This run uses the ASAP7 PDK with modified .lib files. The gates' delay, capacitance and power values were changed, so the results differ from those of the original ASAP7. The other PDK files (.lef, .gds, wire RC) are unchanged.

**src/rtl/decode_stage.sv**
```systemverilog
// decode_stage: RV32 subset instruction decoder with a two-entry
// output buffer (OUT register plus one skid register). Each accepted
// word is decoded combinationally before it is captured. Upstream
// ready depends only on skid occupancy, so it never combinationally
// follows out_ready.
module decode_stage #(
  parameter int XLEN  = 32,
  parameter int M_EXT = 1,
  parameter int OPW   = 5
) (
  input  logic            clk,
  input  logic            rst,
  input  logic            flush,
  input  logic            in_valid,
  output logic            in_ready,
  input  logic [31:0]     in_ins,
  input  logic [XLEN-1:0] in_pc,
  output logic            out_valid,
  input  logic            out_ready,
  output logic [XLEN-1:0] out_pc,
  output logic [OPW-1:0]  out_op_type,
  output logic [4:0]      out_rs1,
  output logic [4:0]      out_rs2,
  output logic [4:0]      out_rd,
  output logic [XLEN-1:0] out_imm,
  output logic            out_illegal
);

  // Operation codes presented on out_op_type
  localparam logic [OPW-1:0] I_NULL  = OPW'(0);
  localparam logic [OPW-1:0] I_ERR   = OPW'(1);
  localparam logic [OPW-1:0] I_ADD   = OPW'(2);
  localparam logic [OPW-1:0] I_SUB   = OPW'(3);
  localparam logic [OPW-1:0] I_MUL   = OPW'(4);
  localparam logic [OPW-1:0] I_MULH  = OPW'(5);
  localparam logic [OPW-1:0] I_XOR   = OPW'(6);
  localparam logic [OPW-1:0] I_OR    = OPW'(7);
  localparam logic [OPW-1:0] I_AND   = OPW'(8);
  localparam logic [OPW-1:0] I_ADDI  = OPW'(9);
  localparam logic [OPW-1:0] I_BEQ   = OPW'(10);
  localparam logic [OPW-1:0] I_BNE   = OPW'(11);
  localparam logic [OPW-1:0] I_BLT   = OPW'(12);
  localparam logic [OPW-1:0] I_BGE   = OPW'(13);
  localparam logic [OPW-1:0] I_LW    = OPW'(14);
  localparam logic [OPW-1:0] I_SW    = OPW'(15);
  localparam logic [OPW-1:0] I_JAL   = OPW'(16);
  localparam logic [OPW-1:0] I_LUI   = OPW'(17);
  localparam logic [OPW-1:0] I_AUIPC = OPW'(18);

  typedef enum logic [2:0] {
    FMT_X, FMT_R, FMT_I, FMT_S, FMT_B, FMT_J, FMT_U
  } fmt_e;

  typedef struct packed {
    logic [XLEN-1:0] pc;
    logic [OPW-1:0]  op;
    logic [4:0]      rs1;
    logic [4:0]      rs2;
    logic [4:0]      rd;
    logic [XLEN-1:0] imm;
    logic            illegal;
  } entry_t;

  localparam entry_t EMPTY = '{pc: '0, op: I_NULL, rs1: '0, rs2: '0,
                               rd: '0, imm: '0, illegal: 1'b0};

  logic [6:0]      opcode;
  logic [2:0]      funct3;
  logic [6:0]      funct7;
  logic [OPW-1:0]  dec_op;
  fmt_e            fmt;
  logic [XLEN-1:0] imm_i, imm_s, imm_b, imm_j, imm_u;
  entry_t          dec;

  entry_t out_q, skid_q;
  logic   out_valid_q, skid_valid_q;
  logic   accept, keep, out_load;

  assign opcode = in_ins[6:0];
  assign funct3 = in_ins[14:12];
  assign funct7 = in_ins[31:25];

  // Sign-extended immediates for each instruction format
  assign imm_i = XLEN'($signed(in_ins[31:20]));
  assign imm_s = XLEN'($signed({in_ins[31:25], in_ins[11:7]}));
  assign imm_b = XLEN'($signed({in_ins[31], in_ins[7], in_ins[30:25], in_ins[11:8], 1'b0}));
  assign imm_j = XLEN'($signed({in_ins[31], in_ins[19:12], in_ins[20], in_ins[30:21], 1'b0}));
  assign imm_u = XLEN'($signed({in_ins[31:12], 12'b0}));

  // Classify the word into an operation and its encoding format
  always_comb begin
    dec_op = I_ERR;
    fmt    = FMT_X;
    case (opcode)
      7'b0110011: begin
        case ({funct7, funct3})
          10'b0000000_000: begin dec_op = I_ADD; fmt = FMT_R; end
          10'b0100000_000: begin dec_op = I_SUB; fmt = FMT_R; end
          10'b0000000_100: begin dec_op = I_XOR; fmt = FMT_R; end
          10'b0000000_110: begin dec_op = I_OR;  fmt = FMT_R; end
          10'b0000000_111: begin dec_op = I_AND; fmt = FMT_R; end
          10'b0000001_000: begin
            if (M_EXT != 0) begin dec_op = I_MUL; fmt = FMT_R; end
          end
          10'b0000001_001: begin
            if (M_EXT != 0) begin dec_op = I_MULH; fmt = FMT_R; end
          end
          default: ;
        endcase
      end
      7'b0010011: if (funct3 == 3'b000) begin dec_op = I_ADDI; fmt = FMT_I; end
      7'b0000011: if (funct3 == 3'b010) begin dec_op = I_LW;   fmt = FMT_I; end
      7'b0100011: if (funct3 == 3'b010) begin dec_op = I_SW;   fmt = FMT_S; end
      7'b1100011: begin
        case (funct3)
          3'b000:  begin dec_op = I_BEQ; fmt = FMT_B; end
          3'b001:  begin dec_op = I_BNE; fmt = FMT_B; end
          3'b100:  begin dec_op = I_BLT; fmt = FMT_B; end
          3'b101:  begin dec_op = I_BGE; fmt = FMT_B; end
          default: ;
        endcase
      end
      7'b1101111: begin dec_op = I_JAL;   fmt = FMT_J; end
      7'b0110111: begin dec_op = I_LUI;   fmt = FMT_U; end
      7'b0010111: begin dec_op = I_AUIPC; fmt = FMT_U; end
      default: ;
    endcase
  end

  // Select register indices and immediate according to the format
  always_comb begin
    dec         = EMPTY;
    dec.pc      = in_pc;
    dec.op      = dec_op;
    dec.illegal = 1'b0;
    case (fmt)
      FMT_R: begin
        dec.rs1 = in_ins[19:15];
        dec.rs2 = in_ins[24:20];
        dec.rd  = in_ins[11:7];
      end
      FMT_I: begin
        dec.rs1 = in_ins[19:15];
        dec.rd  = in_ins[11:7];
        dec.imm = imm_i;
      end
      FMT_S: begin
        dec.rs1 = in_ins[19:15];
        dec.rs2 = in_ins[24:20];
        dec.imm = imm_s;
      end
      FMT_B: begin
        dec.rs1 = in_ins[19:15];
        dec.rs2 = in_ins[24:20];
        dec.imm = imm_b;
      end
      FMT_J: begin
        dec.rd  = in_ins[11:7];
        dec.imm = imm_j;
      end
      FMT_U: begin
        dec.rd  = in_ins[11:7];
        dec.imm = imm_u;
      end
      default: begin
        dec.op      = I_ERR;
        dec.illegal = 1'b1;
      end
    endcase
  end

  assign in_ready = ~skid_valid_q;
  assign accept   = in_valid & in_ready;
  // An all-zero word completes its handshake but is never stored
  assign keep     = accept & (in_ins != '0);
  assign out_load = ~out_valid_q | out_ready;

  // OUT/SKID buffer: SKID always drains into OUT before new input does
  always_ff @(posedge clk or negedge rst) begin
    if (!rst) begin
      out_valid_q  <= 1'b0;
      skid_valid_q <= 1'b0;
      out_q        <= EMPTY;
      skid_q       <= EMPTY;
    end else if (flush) begin
      out_valid_q  <= 1'b0;
      skid_valid_q <= 1'b0;
    end else if (out_load) begin
      if (skid_valid_q) begin
        out_q        <= skid_q;
        out_valid_q  <= 1'b1;
        skid_valid_q <= keep;
        if (keep) skid_q <= dec;
      end else begin
        out_valid_q <= keep;
        if (keep) out_q <= dec;
      end
    end else if (keep) begin
      skid_q       <= dec;
      skid_valid_q <= 1'b1;
    end
  end

  assign out_valid   = out_valid_q;
  assign out_pc      = out_q.pc;
  assign out_op_type = out_q.op;
  assign out_rs1     = out_q.rs1;
  assign out_rs2     = out_q.rs2;
  assign out_rd      = out_q.rd;
  assign out_imm     = out_q.imm;
  assign out_illegal = out_q.illegal;

endmodule

```
**config.mk**
```make
export PLATFORM = asap7
export DESIGN_NAME = decode_stage
export DESIGN_NICKNAME = d
export VERILOG_FILES = /design/src/rtl/decode_stage.sv
export SDC_FILE = /design/constraint.sdc
export NUM_CORES = 1
export LEC_CHECK = 0
export ABC_AREA = 1
export BUFFER_PORTS_ARGS = -buffer_cell BUFx2_ASAP7_75t_R
export CAP_MARGIN = 20
export CORE_MARGIN = 1
export CORE_UTILIZATION = 64
export CORNER = TC
export DETAILED_ROUTE_END_ITERATION = 10
export PLACE_DENSITY_LB_ADDON = 0.08
export SYNTH_ARGS = -nofsm -noshare
export SYNTH_HDL_FRONTEND = slang
export SYNTH_SLANG_ARGS = --single-unit
export TC_NLDM_LIB_FILES = /design/modified/asap7sc7p5t_AO_RVT_TT_nldm_211120.lib /design/modified/asap7sc7p5t_INVBUF_RVT_TT_nldm_220122.lib /design/modified/asap7sc7p5t_OA_RVT_TT_nldm_211120.lib /design/modified/asap7sc7p5t_SIMPLE_RVT_TT_nldm_211120.lib /design/modified/asap7sc7p5t_SEQ_RVT_TT_nldm_220123.lib
export TNS_END_PERCENT = 50
```
**constraint.sdc**
```tcl
# times in ps, capacitances in fF
create_clock -name clk -period 708 [get_ports clk]
set_input_delay 106.2 -clock clk [delete_from_list [all_inputs] [get_ports clk]]
set_output_delay 106.2 -clock clk [all_outputs]
set_load 5 [all_outputs]
```
**asap7_excerpts/config.mk**
```make
# From asap7/config.mk (excerpt)
# A value set with ?= is a default, which the design's own settings replace.
export DONT_USE_CELLS          = *x1p*_ASAP7* *xp*_ASAP7*
export DONT_USE_CELLS          += SDF* ICG*
export IO_PLACER_H             ?= M4
export IO_PLACER_V             ?= M5
export PLACE_DENSITY ?= 0.60
export MIN_ROUTING_LAYER       ?= M2
export MIN_CLK_ROUTING_LAYER   ?= M4
export MAX_ROUTING_LAYER       ?= M7
```
**asap7_excerpts/tech.lef**
```lef
# From asap7/lef/asap7_tech_1x_201209.lef (excerpt)
LAYER M2
  TYPE ROUTING ;
  DIRECTION HORIZONTAL ;
  WIDTH 0.018 ;
  PITCH 0.045 0.036 ;
END M2
LAYER M3
  TYPE ROUTING ;
  DIRECTION VERTICAL ;
  PITCH 0.036 ;
  WIDTH 0.018 ;
END M3
LAYER M4
  TYPE ROUTING ;
  DIRECTION HORIZONTAL ;
  PITCH 0.048 ;
  WIDTH 0.024 ;
END M4
LAYER M5
  TYPE ROUTING ;
  DIRECTION VERTICAL ;
  PITCH 0.048 ;
  WIDTH 0.024 ;
END M5
LAYER M6
  TYPE ROUTING ;
  DIRECTION HORIZONTAL ;
  PITCH 0.064 ;
  WIDTH 0.032 ;
END M6
LAYER M7
  TYPE ROUTING ;
  DIRECTION VERTICAL ;
  PITCH 0.064 ;
  WIDTH 0.032 ;
  TYPE ROUTING ;
  DIRECTION VERTICAL ;
END M7
# From asap7/lef/asap7sc7p5t_28_R_1x_220121a.lef (excerpt)
SITE asap7sc7p5t
  CLASS CORE ;
  SIZE 0.054 BY 0.270 ;
END asap7sc7p5t
```
**asap7_excerpts/setRC.tcl**
```tcl
# From asap7/setRC.tcl (excerpt)
# Resistance in kohm and capacitance in fF, per um of wire. Final timing uses extracted values instead.
set_layer_rc -layer M2 -resistance 4.62311E-02 -capacitance 1.84542E-01
set_layer_rc -layer M3 -resistance 3.63251E-02 -capacitance 1.53955E-01
set_layer_rc -layer M4 -resistance 2.03083E-02 -capacitance 1.89434E-01
set_layer_rc -layer M5 -resistance 1.93005E-02 -capacitance 1.71593E-01
set_layer_rc -layer M6 -resistance 1.18619E-02 -capacitance 1.76146E-01
set_layer_rc -layer M7 -resistance 1.25311E-02 -capacitance 1.47030E-01
set_wire_rc -signal -resistance 3.23151E-02 -capacitance 1.73323E-01
set_wire_rc -clock -resistance 5.13971E-02 -capacitance 1.44549E-01
```
**asap7_excerpts/modified/cells.lib**
```liberty
/* modified .lib (not the original values) */
/* Excerpt of the modified library that the flow read. Cells: for some kinds of gate, the type with
   the most total area after synthesis (run 1). It also covers part of the worst setup path after
   layout (run 1). Some of that path's arcs have their delay table, with only the index points near
   the path's slews and loads. Further tables are examples, with their first few index points only.
   All files have the units and conditions of the first. Other cells, attributes and tables are
   omitted. */
/* /design/modified/asap7sc7p5t_AO_RVT_TT_nldm_211120.lib (modified) */
library (asap7sc7p5t_AO_RVT_TT_nldm_211120) {
  delay_model : table_lookup;
  capacitive_load_unit (1,ff);
  leakage_power_unit : "1pW";
  time_unit : "1ps";
  voltage_unit : "1V";
  nom_voltage : 0.7;
  lu_table_template (delay_template_7x7_x1) {
    variable_1 : input_net_transition;
    variable_2 : total_output_net_capacitance;
  }
  cell (AO21x1_ASAP7_75t_R) {
    area : 0.08748;
    leakage_power () {
      value : 166.226;
    }
    pin (Y) {
      direction : output;
      function : "(A1 * A2) + (B)";
      max_capacitance : 46.08;
      timing () {
        related_pin : "A1";
        timing_sense : positive_unate;
        timing_type : combinational;
        cell_rise (delay_template_7x7_x1) {
          index_1 ("5, 10");
          index_2 ("0.72, 1.44");
          values ( \
            "27.9353, 33.4183", \
            "29.7915, 35.2718" \
          );
        }
      }
    }
    pin (A1) {
      direction : input;
      capacitance : 0.600507;
    }
    pin (A2) {
      direction : input;
      capacitance : 0.615622;
    }
    pin (B) {
      direction : input;
      capacitance : 0.616396;
    }
  }
}
/* /design/modified/asap7sc7p5t_INVBUF_RVT_TT_nldm_220122.lib (modified) */
library (asap7sc7p5t_INVBUF_RVT_TT_nldm_211120) {
  lu_table_template (delay_template_7x7_x1) {
    variable_1 : input_net_transition;
    variable_2 : total_output_net_capacitance;
  }
  cell (BUFx2_ASAP7_75t_R) {
    area : 0.0729;
    leakage_power () {
      value : 154.161;
    }
    pin (Y) {
      direction : output;
      function : "A";
      max_capacitance : 92.16;
      timing () {
        related_pin : "A";
        timing_sense : positive_unate;
        timing_type : combinational;
        cell_rise (delay_template_7x7_x1) {
          index_1 ("160, 320");
          index_2 ("2.88, 5.76, 11.52");
          values ( \
            "75.6129, 85.3275, 103.492", \
            "95.6385, 106.078, 124.339" \
          );
        }
      }
    }
    pin (A) {
      direction : input;
      capacitance : 0.523593;
    }
  }
  cell (BUFx3_ASAP7_75t_R) {
    area : 0.08748;
    pin (Y) {
      direction : output;
      function : "A";
      max_capacitance : 92.16;
      timing () {
        related_pin : "A";
        timing_sense : positive_unate;
        timing_type : combinational;
        cell_rise (delay_template_7x7_x1) {
          index_1 ("40, 80, 160");
          index_2 ("23.04, 46.08");
          values ( \
            "86.7028, 134.121", \
            "98.0335, 145.561", \
            "113.276, 160.972" \
          );
        }
      }
    }
    pin (A) {
      direction : input;
      capacitance : 0.616998;
    }
  }
  cell (INVx1_ASAP7_75t_R) {
    area : 0.04374;
    leakage_power () {
      value : 90.0395;
    }
    pin (Y) {
      direction : output;
      function : "!A";
      max_capacitance : 46.08;
      timing () {
        related_pin : "A";
        timing_sense : negative_unate;
        timing_type : combinational;
        cell_rise (delay_template_7x7_x1) {
          index_1 ("5, 10, 20");
          index_2 ("0.72, 1.44");
          values ( \
            "10.2226, 14.5651", \
            "12.8751, 17.1915", \
            "17.1579, 22.5975" \
          );
        }
      }
    }
    pin (A) {
      direction : input;
      capacitance : 0.657124;
    }
  }
}
/* /design/modified/asap7sc7p5t_OA_RVT_TT_nldm_211120.lib (modified) */
library (asap7sc7p5t_OA_RVT_TT_nldm_211120) {
  lu_table_template (delay_template_7x7_x1) {
    variable_1 : input_net_transition;
    variable_2 : total_output_net_capacitance;
  }
  power_lut_template (power_template_7x7_x1) {
    variable_1 : input_transition_time;
    variable_2 : total_output_net_capacitance;
  }
  cell (OA21x2_ASAP7_75t_R) {
    area : 0.10206;
    leakage_power () {
      value : 320.08;
    }
    pin (Y) {
      direction : output;
      function : "(A1 * B) + (A2 * B)";
      max_capacitance : 92.16;
      timing () {
        related_pin : "A1";
        timing_sense : positive_unate;
        timing_type : combinational;
        cell_rise (delay_template_7x7_x1) {
          index_1 ("5, 10, 20");
          index_2 ("1.44, 2.88");
          values ( \
            "30.9213, 36.3277", \
            "33.1509, 38.5535", \
            "38.0036, 43.3243" \
          );
        }
      }
      internal_power () {
        related_pin : "B";
        when : "(!A1 * A2)";
        rise_power (power_template_7x7_x1) {
          index_1 ("5, 10, 20");
          index_2 ("1.44, 2.88, 5.76");
          values ( \
            "0.185363, 0.19432, 0.203408", \
            "0.181411, 0.190098, 0.199419", \
            "0.176945, 0.180967, 0.19109" \
          );
        }
      }
    }
    pin (A1) {
      direction : input;
      capacitance : 0.63234;
    }
    pin (A2) {
      direction : input;
      capacitance : 0.666776;
    }
    pin (B) {
      direction : input;
      capacitance : 0.652826;
    }
  }
}
/* /design/modified/asap7sc7p5t_SIMPLE_RVT_TT_nldm_211120.lib (modified) */
library (asap7sc7p5t_SIMPLE_RVT_TT_nldm_211120) {
  lu_table_template (delay_template_7x7_x1) {
    variable_1 : input_net_transition;
    variable_2 : total_output_net_capacitance;
  }
  power_lut_template (power_template_7x7_x1) {
    variable_1 : input_transition_time;
    variable_2 : total_output_net_capacitance;
  }
  cell (AND3x1_ASAP7_75t_R) {
    area : 0.08748;
    leakage_power () {
      value : 129.98;
    }
    pin (Y) {
      direction : output;
      function : "(A * B * C)";
      max_capacitance : 46.08;
      timing () {
        related_pin : "A";
        timing_sense : positive_unate;
        timing_type : combinational;
        cell_rise (delay_template_7x7_x1) {
          index_1 ("5, 10, 20");
          index_2 ("0.72, 1.44");
          values ( \
            "29.7884, 34.9324", \
            "31.5506, 36.759", \
            "35.4485, 40.5072" \
          );
        }
      }
    }
    pin (A) {
      direction : input;
      capacitance : 0.743091;
    }
    pin (B) {
      direction : input;
      capacitance : 0.696799;
    }
    pin (C) {
      direction : input;
      capacitance : 0.695885;
    }
  }
  cell (NAND2x1_ASAP7_75t_R) {
    area : 0.08748;
    leakage_power () {
      value : 145.064;
    }
    pin (Y) {
      direction : output;
      function : "(!A) + (!B)";
      max_capacitance : 46.08;
      timing () {
        related_pin : "A";
        timing_sense : negative_unate;
        timing_type : combinational;
        cell_rise (delay_template_7x7_x1) {
          index_1 ("5, 10, 20");
          index_2 ("0.72, 1.44");
          values ( \
            "10.896, 14.0084", \
            "12.6971, 15.9117", \
            "16.5382, 19.6922" \
          );
        }
      }
      internal_power () {
        related_pin : "B";
        rise_power (power_template_7x7_x1) {
          index_1 ("5, 10, 20");
          index_2 ("0.72, 1.44, 2.88");
          values ( \
            "0.246247, 0.256042, 0.263976", \
            "0.236559, 0.244234, 0.253111", \
            "0.226976, 0.232815, 0.241661" \
          );
        }
      }
    }
    pin (A) {
      direction : input;
      capacitance : 0.821852;
    }
    pin (B) {
      direction : input;
      capacitance : 0.821975;
    }
  }
  cell (NOR2x1_ASAP7_75t_R) {
    area : 0.08748;
    leakage_power () {
      value : 89.4485;
    }
    pin (Y) {
      direction : output;
      function : "(!A * !B)";
      max_capacitance : 46.08;
      timing () {
        related_pin : "A";
        timing_sense : negative_unate;
        timing_type : combinational;
        cell_rise (delay_template_7x7_x1) {
          index_1 ("5, 10");
          index_2 ("0.72, 1.44");
          values ( \
            "14.6239, 19.0447", \
            "16.9931, 21.4488" \
          );
        }
      }
    }
    pin (A) {
      direction : input;
      capacitance : 1.19162;
    }
    pin (B) {
      direction : input;
      capacitance : 1.21044;
    }
  }
  cell (OR2x2_ASAP7_75t_R) {
    area : 0.08748;
    leakage_power () {
      value : 165.205;
    }
    pin (Y) {
      direction : output;
      function : "(A) + (B)";
      max_capacitance : 92.16;
      timing () {
        related_pin : "A";
        timing_sense : positive_unate;
        timing_type : combinational;
        cell_rise (delay_template_7x7_x1) {
          index_1 ("5, 10, 20");
          index_2 ("1.44, 2.88");
          values ( \
            "25.6054, 30.2744", \
            "28.0469, 32.7379", \
            "32.7071, 37.3376" \
          );
        }
      }
    }
    pin (A) {
      direction : input;
      capacitance : 0.486448;
    }
    pin (B) {
      direction : input;
      capacitance : 0.499933;
    }
  }
  cell (TIEHIx1_ASAP7_75t_R) {
    area : 0.04374;
    leakage_power () {
      value : 0.754076;
    }
    pin (H) {
      direction : output;
      function : "1";
    }
  }
}
/* /design/modified/asap7sc7p5t_SEQ_RVT_TT_nldm_220123.lib (modified) */
library (asap7sc7p5t_SEQ_RVT_TT_nldm_220123) {
  lu_table_template (delay_template_7x7) {
    variable_1 : input_net_transition;
    variable_2 : total_output_net_capacitance;
  }
  power_lut_template (passive_power_template_7x1) {
    variable_1 : input_transition_time;
  }
  cell (DFFASRHQNx1_ASAP7_75t_R) {
    area : 0.37908;
    leakage_power () {
      value : 320.296;
    }
    pin (QN) {
      direction : output;
      function : "IQN";
      max_capacitance : 46.08;
      timing () {
        related_pin : "CLK";
        timing_sense : non_unate;
        timing_type : rising_edge;
        cell_rise (delay_template_7x7) {
          index_1 ("20, 40");
          index_2 ("2.88, 5.76, 11.52");
          values ( \
            "75.7014, 90.9328, 117.176", \
            "81.7214, 96.9571, 123.174" \
          );
        }
      }
    }
    pin (CLK) {
      direction : input;
      capacitance : 0.398093;
      internal_power () {
        when : "(!D * !RESETN * !SETN * !QN)";
        rise_power (passive_power_template_7x1) {
          index_1 ("5, 10");
          values ( \
            "0.526018, 0.520293" \
          );
        }
      }
    }
    pin (D) {
      direction : input;
      capacitance : 0.483044;
    }
    pin (RESETN) {
      direction : input;
      capacitance : 0.636219;
    }
    pin (SETN) {
      direction : input;
      capacitance : 0.928327;
    }
    ff (IQN,IQNN) {
      clear : "!SETN";
      clocked_on : "CLK";
      next_state : "!D";
      preset : "!RESETN";
    }
  }
}
```
The following results are with the modified .lib, not the original.
-- The excerpt's cells in the synthesized netlist (run 1)
- instances and area (cell type ; number ; area of all instances (um2)):
    DFFASRHQNx1 ; 172 ; 65.202
    NAND2x1 ; 426 ; 37.266
    OA21x2 ; 98 ; 10.002
    INVx1 ; 160 ; 6.998
    AO21x1 ; 55 ; 4.811
    NOR2x1 ; 53 ; 4.636
    BUFx2 ; 35 ; 2.552
    OR2x2 ; 21 ; 1.837
    BUFx3 ; 8 ; 0.700
    AND3x1 ; 4 ; 0.350
    TIEHIx1 ; 1 ; 0.044
    types not in the excerpt (13) ; 153 ; 21.506
    total ; 1186 ; 155.904

-- Slew, load and delay along the final worst setup path (run 1)
Extracted parasitics: loads include the wires, and delays are computed at the effective capacitance, not at the whole load.
- path kind: reg-to-output
- clock arrival at the launching flip-flop: 143.0 ps
- arc by arc (cell type ; arc ; transitions ; input wire delay (ps) ; slew at the input (ps) ; fanout ; output load (fF) ; cell delay (ps)):
    DFFASRHQNx1 ; CLK->QN ; rise->rise ; 0.0 ; 26.9 ; 5 ; 4.60 ; 86.8
    BUFx3 ; A->Y ; rise->rise ; 0.2 ; 60.3 ; 44 ; 44.99 ; 133.0
    BUFx2 ; A->Y ; rise->rise ; 3.6 ; 227.9 ; 1 ; 5.12 ; 91.7
- arrival: 458.7 ps
- required time: 601.8 ps
- path slack: 143.1 ps

The following results are with the modified .lib, not the original.
==> impl_metrics.toml, run 1 <==
[layout]
antenna-diode-count = 0
synthToLayoutAreaGrowth_pct = 15.9
final_core_density_pct = 75.5
layout.filler_cells = 1310
finish.net_count = 1575
post_layout_nonfiller_instances = 1633
layout-drive-gt1-share_pct = 24.4

[sta]
hold-worst-slack_ps = 6.49
tightestPinTransition_ps = 280
fmaxAchievable_ghz = 1.77
max_slew_margin_pct = 12.4
rsz_0062_raised_after_global_routing = "no"
totalNegativeSetupSlack_ps = 0
post-route-period-util_pct = 79.8
finalHoldViolations = 0
timing_max_transition_violations_final = 0
post-route-min-period_ps = 565
finalSetupViolCount = 0
clock_skew_ps = 12.1

[critical_path]
setup.worst_path.class = "register to output port"
critPathMaxStageDelay_ps = 133
reg2reg_from = "skid_valid_q"
cp_slowest_cell = "BUFx3_ASAP7_75t_R"
critPathRequiredTime_ps = 602
startpoint_type_of_the_worst_setup_path = "register"
critPathTopFamily = "buffers and inverters"
crit_chain = "BUFx3, BUFx2"
crit_buf_inv = 2
worstSetupStartpoint = "skid_valid_q"
worst-path-max-fanout = 44
critPathArrivalTime_ps = 459
setup.worst_path.end_class = "output port"

[synth]
ys_types = 24
synth-async-reset-ratio_pct = 100
synthesis.area_um2 = 156
synth.avg_cell_area_um2 = 0.131
synth.ff_latch_count = 172
yosysSeqAreaShare_pct = 41.8
synth-warning-count = 1
synthCells = 1186
postSynth.topFlopCell = "DFFASRHQNx1_ASAP7_75t_R"

[die]
io_pins = 156
fp.dieH_um = 17.6
dieArea_um2 = 310
rows = 57
die_w_um = 17.6
core_footprint_um2 = 239
initial_utilization_pct = 65.1

[pwr]
powerDensity_nw_per_um2 = 7090
cellLeakagePower_uw = 0.183
irDropWorstVdd_uv = 3420

[global_routing]
grt_start_max_net_pins = 117
gr-total-overflow = 0
grt_pass1_vias = 9746
grtUsageTotal_pct = 11.6
grt_pass1_wl_um = 4690

[worst_hold_path]
worst_hold_path_type = "primary input to register"
min_from = "in_pc[1]"

[detailed_routing]
drtIter0Drc = 149
vias = 10500
detail-route-antenna-nets = 0
drt-vias-per-instance = 6.44
route.detailed.drc = 0
routed_wire_length_per_instance_um = 1.78
drt_pre_antenna_iters = 4
routed_wirelength_um = 2910

[status]
run_status = "finished clean"

[cts]
ctsLongestPathBuffers = 2
tritoncts.num_buffers = 17
cts_tree = "done"
cts_htree_levels = 4
tritoncts_num_sinks = 172
post-cts-setup-buffers = 0
clk_pin_slew_worst_paths_ps = 27
worstSkewPairLatency_ps = 143
cts-root-buf = "BUFx4_ASAP7_75t_R"

[placed_design]
globalplace.congestion = 0.556
placedCellCount = 1578
io_buffers = 155
dp.final_hpwl_um = 2060

[flow_run]
timing.max_cap.violations = 0
routing by layer:
metal,track usage (%),wire length [um],vias up
M1,-,-,4072
M2,28.4,1060,5744
M3,22.9,1440,609
M4,3.03,316,95
M5,2.72,89,0
M6,0,0,0
M7,0,0,-
layout make-up:
type	count	area (um2)	area share, %
sequential	172	65.2	36.1
inverter	170	7.65	4.24
clock buffer	20	3.82	2.11
multi-input combinational	782	77.0	42.6
tap	114	3.32	1.84
timing repair buffer	191	15.1	8.37
tie	172	7.52	4.16
clock inverter	12	1.11	0.613
per-stage QoR:
stage	instance area (um2)	power (uW)	setup WS [ps]
finish	181	1280	143
global route	181	1310	129
CTS	179	1280	144
detailed placement	174	952	112
global placement	174	948	118
floorplan	163	886	246
state kept, by name (all words and copies together) (netlist names):
signal and count:
skid_q 85, out_imm 32, out_pc 32, out_op_type 5, out_rd 5, out_rs1 5
out_rs2 5, out_illegal 1, out_valid 1, skid_valid_q 1
cells in the mapped netlist, types with 2 or more instances:
master | count | area, um2
BUFx6f_ASAP7_75t_R | 15 | 2.19
INVx3_ASAP7_75t_R | 2 | 0.146
AND4x1_ASAP7_75t_R | 2 | 0.204
OAI21x1_ASAP7_75t_R | 29 | 3.38
AND3x1_ASAP7_75t_R | 4 | 0.350
AO21x1_ASAP7_75t_R | 55 | 4.81
INVx2_ASAP7_75t_R | 8 | 0.467
INVx1_ASAP7_75t_R | 160 | 7.00
NAND2x2_ASAP7_75t_R | 15 | 2.19
NAND2x1_ASAP7_75t_R | 426 | 37.3
OR3x1_ASAP7_75t_R | 4 | 0.350
NOR2x1_ASAP7_75t_R | 53 | 4.64
BUFx3_ASAP7_75t_R | 8 | 0.700
OA21x2_ASAP7_75t_R | 98 | 10.0
BUFx12f_ASAP7_75t_R | 2 | 0.525
DFFASRHQNx1_ASAP7_75t_R | 172 | 65.2
BUFx2_ASAP7_75t_R | 35 | 2.55
NAND3x1_ASAP7_75t_R | 72 | 11.5
OR2x2_ASAP7_75t_R | 21 | 1.84
final timing paths:
check                                 endpoint  slack, ps  depth (start not counted)
worst max-delay path                  in_ready        143                          2
worst min-delay path                skid_q[54]          6                          2
worst max register to register       skid_q[1]        195                          9
worst min register to register  out_op_type[3]         67                          1
max in group asynchronous       out_op_type[3]        439                          4
min in group asynchronous           out_imm[6]         17                          3
cell families after synthesis:
logic type | count (synthesis) | share of synthesized area, %
AND/OR/NAND/NOR | 600 | 37.7
buffers and inverters | 231 | 8.78
AO/OA/AOI/OAI | 182 | 11.7
flip-flops | 172 | 41.8
other | 1 | 0.0281
power by group:
part | total, uW | switching [uW] | internal (uW) | leakage [uW]
logic | 275 | 126 | 149 | 0.141
clock network | 340 | 109 | 231 | 0.00872
registers | 666 | 43.7 | 622 | 0.0328
cell usage in the layout, fill, tap and decap left out:
master / instances
BUFx3_ASAP7_75t_R: 7
OAI21x1_ASAP7_75t_R: 29
AND4x1_ASAP7_75t_R: 2
NAND2x2_ASAP7_75t_R: 15
DFFASRHQNx1_ASAP7_75t_R: 172
BUFx8_ASAP7_75t_R: 1
INVx3_ASAP7_75t_R: 7
AO21x1_ASAP7_75t_R: 55
OA21x2_ASAP7_75t_R: 98
AND3x1_ASAP7_75t_R: 4
BUFx2_ASAP7_75t_R: 178
BUFx24_ASAP7_75t_R: 2
AND2x2_ASAP7_75t_R: 1
OR2x2_ASAP7_75t_R: 21
BUFx4_ASAP7_75t_R: 1
OR3x1_ASAP7_75t_R: 4
NOR2x1_ASAP7_75t_R: 53
TIEHIx1_ASAP7_75t_R: 172
NAND2x1_ASAP7_75t_R: 426
BUFx6f_ASAP7_75t_R: 5
INVx5_ASAP7_75t_R: 5
INVx6_ASAP7_75t_R: 2
NAND3x1_ASAP7_75t_R: 72
INVx2_ASAP7_75t_R: 8
NOR3x1_ASAP7_75t_R: 1
BUFx10_ASAP7_75t_R: 17
INVx4_ASAP7_75t_R: 1
INVx1_ASAP7_75t_R: 159
NOR2x2_ASAP7_75t_R: 1
repair_timing:
action                    CTS  global route
hold buffers                3            20
resized for setup           0             0
hold endpoints to repair   21            23
Note: power is estimated with default switching activity, not from simulation.
==> inputs of run 2 (changes only) <==
CORE_UTILIZATION = 53   (was 64)
clock period = 495 ps   (was 708 ps; I/O delays follow)
The following results are with the modified .lib, not the original.
==> run 2 against run 1 <==
  * Wire length increased by 9.2%
  * Combinational power rose by 52%
  * Clock skew down 4.5 ps
  * Core utilization shrank 11 points
  * Die area is 18% higher
  * Total power grew 47%
  * Via count up 3.9%
  * Design area rose by 4.1%
  * Largest power group unchanged
==> impl_metrics.toml, run 2 (synthesized netlist as in run 1, its figures left out) <==
[placed_design]
dp.final_hpwl_um = 2220
placedCellCount = 1619
post_dp_cell_area_um2 = 177
io_buffers = 155
globalplace.congestion = 0.551

[die]
die_w_um = 19.2
rows = 63
io_pins = 156
core_footprint_um2 = 291
dieArea_um2 = 367
initial_utilization_pct = 53.5
fp.dieH_um = 19.2

[pwr]
cellLeakagePower_uw = 0.192
irDropWorstVdd_uv = 3920
p_total_uw = 1880
powerDensity_nw_per_um2 = 9980

[sta]
rsz_0062_raised_after_global_routing = "no"
finalSetupViolCount = 0
totalNegativeSetupSlack_ps = 0
max_slew_margin_pct = 20.2
tightestPinTransition_ps = 255
hold-worst-slack_ps = 7.30
timing_max_transition_violations_final = 0
clock_skew_ps = 7.64
post-route-period-util_pct = 94.4
post-route-min-period_ps = 467
finalHoldViolations = 0
fmaxAchievable_ghz = 2.14

[cts]
cts-root-buf = "BUFx4_ASAP7_75t_R"
tritoncts.num_buffers = 17
clk_pin_slew_worst_paths_ps = 25
cts_htree_levels = 4
worstSkewPairLatency_ps = 141
cts_tree = "done"
ctsLongestPathBuffers = 2
tritoncts_num_sinks = 172

[detailed_routing]
routed_wire_length_per_instance_um = 1.84
route.detailed.drc = 0
vias = 10900
drtIter0Drc = 213
drt-vias-per-instance = 6.32
routed_wirelength_um = 3180
detail-route-antenna-nets = 0
drt_pre_antenna_iters = 4

[critical_path]
ff2ff_setup_slack_ps = 34
setup.worst_path.class = "register to output port"
reg2reg_from = "skid_valid_q"
startpoint_type_of_the_worst_setup_path = "register"
worst_r2r_path_depth = 9
setup.worst_path.end_class = "output port"
worst-path-max-fanout = 69
critPathArrivalTime_ps = 393
critPathRequiredTime_ps = 421
r2r-end = "out_pc[27]"

[worst_hold_path]
min_to = "skid_q[75]"
min_from = "in_pc[22]"
worst_hold_path_type = "primary input to register"
hold_path_depth = 3

[layout]
largest_reg_flops = 85
post_layout_nonfiller_instances = 1729
regArea_um2 = 65.2
regMostFlops = "skid_q"
layout-drive-gt1-share_pct = 28.3
finish.net_count = 1661
synthToLayoutAreaGrowth_pct = 20.7
multiInputGateArea_um2 = 77.0
antenna-diode-count = 0
most-common-layout-cells = "NAND2x1_ASAP7_75t_R (426), BUFx2_ASAP7_75t_R (235), DFFASRHQNx1_ASAP7_75t_R (172), TIEHIx1_ASAP7_75t_R (172), INVx1_ASAP7_75t_R (159)"
post-route-cell-area_um2 = 188
final_common_cell = "NAND2x1_ASAP7_75t_R"
layout.filler_cells = 1669

[global_routing]
grt_pass1_wl_um = 5030
gr-total-overflow = 0
grt_pass1_vias = 10100
grt_start_max_net_pins = 79
grtUsageTotal_pct = 10.6

[flow_run]
timing.max_cap.violations = 0

[status]
run_status = "finished clean"
run 2: changes by cell type in the layout (fill, tap and decap cells not counted), sizes merged:
cell / previous run / this run
BUF: 211 / 299
INV: 182 / 178
run 2: metrics by stage:
step	worst slack, ps	utilization [%]
2_1_floorplan	34.6	-
3_3_place_gp	7.15	60.8
3_5_place_dp	2.32	60.8
4_1_cts	15.0	64.1
5_1_grt	10.8	64.6
6_report	27.8	64.6
run 2: worst max-delay path, cell delays in order (launching register included):
cell	delay, ps
DFFASRHQNx1_ASAP7_75t_R	101
BUFx12f_ASAP7_75t_R	72
BUFx2_ASAP7_75t_R	75
run 2: report_power, final:
part | total [uW] | switching (uW) | internal [uW] | leakage [uW]
Sequential | 950 | 60.2 | 890 | 0.0328
Clock | 508 | 144 | 364 | 0.00844
Combinational | 419 | 186 | 233 | 0.151
Total | 1880 | 390 | 1490 | 0.192
run 2: metal layers:
| metal | up-vias | GRT usage [%] | routed length [um] |
|---|---|---|---|
| M1 | 4242 | - | - |
| M4 | 78 | 2.76 | 296 |
| M3 | 573 | 21.3 | 1540 |
| M2 | 6035 | 25.8 | 1270 |
| M5 | 0 | 2.33 | 71 |
| M6 | 0 | 0 | 0 |
| M7 | - | 0 | 0 |
run 2: layout make-up:
type | instances | area share (%)
inverters | 170 | 4.08
clock inverters | 8 | 0.326
multi-input cells | 782 | 40.9
clock buffers | 22 | 2.30
flip-flops and latches | 172 | 34.7
repair buffers | 277 | 11.8
well taps | 126 | 1.95
tie cells | 172 | 4.00
run 2: timing repair:
action                     CTS  global route
hold buffers                58            22
hold endpoints to repair   131            22
setup buffers                0             0
setup endpoints to repair    1             0
run 2: how the worst max path moves through the flow:
| stage | start | end |
|---|---|---|
| after floorplan | skid_valid_q | out_pc[10] |
| after global placement | in_ins[26] | out_rs2[4] |
| after detailed placement | in_ins[26] | out_rs2[0] |
| after CTS | skid_valid_q | in_ready |
| after global routing | skid_valid_q | in_ready |
| final | skid_valid_q | in_ready |
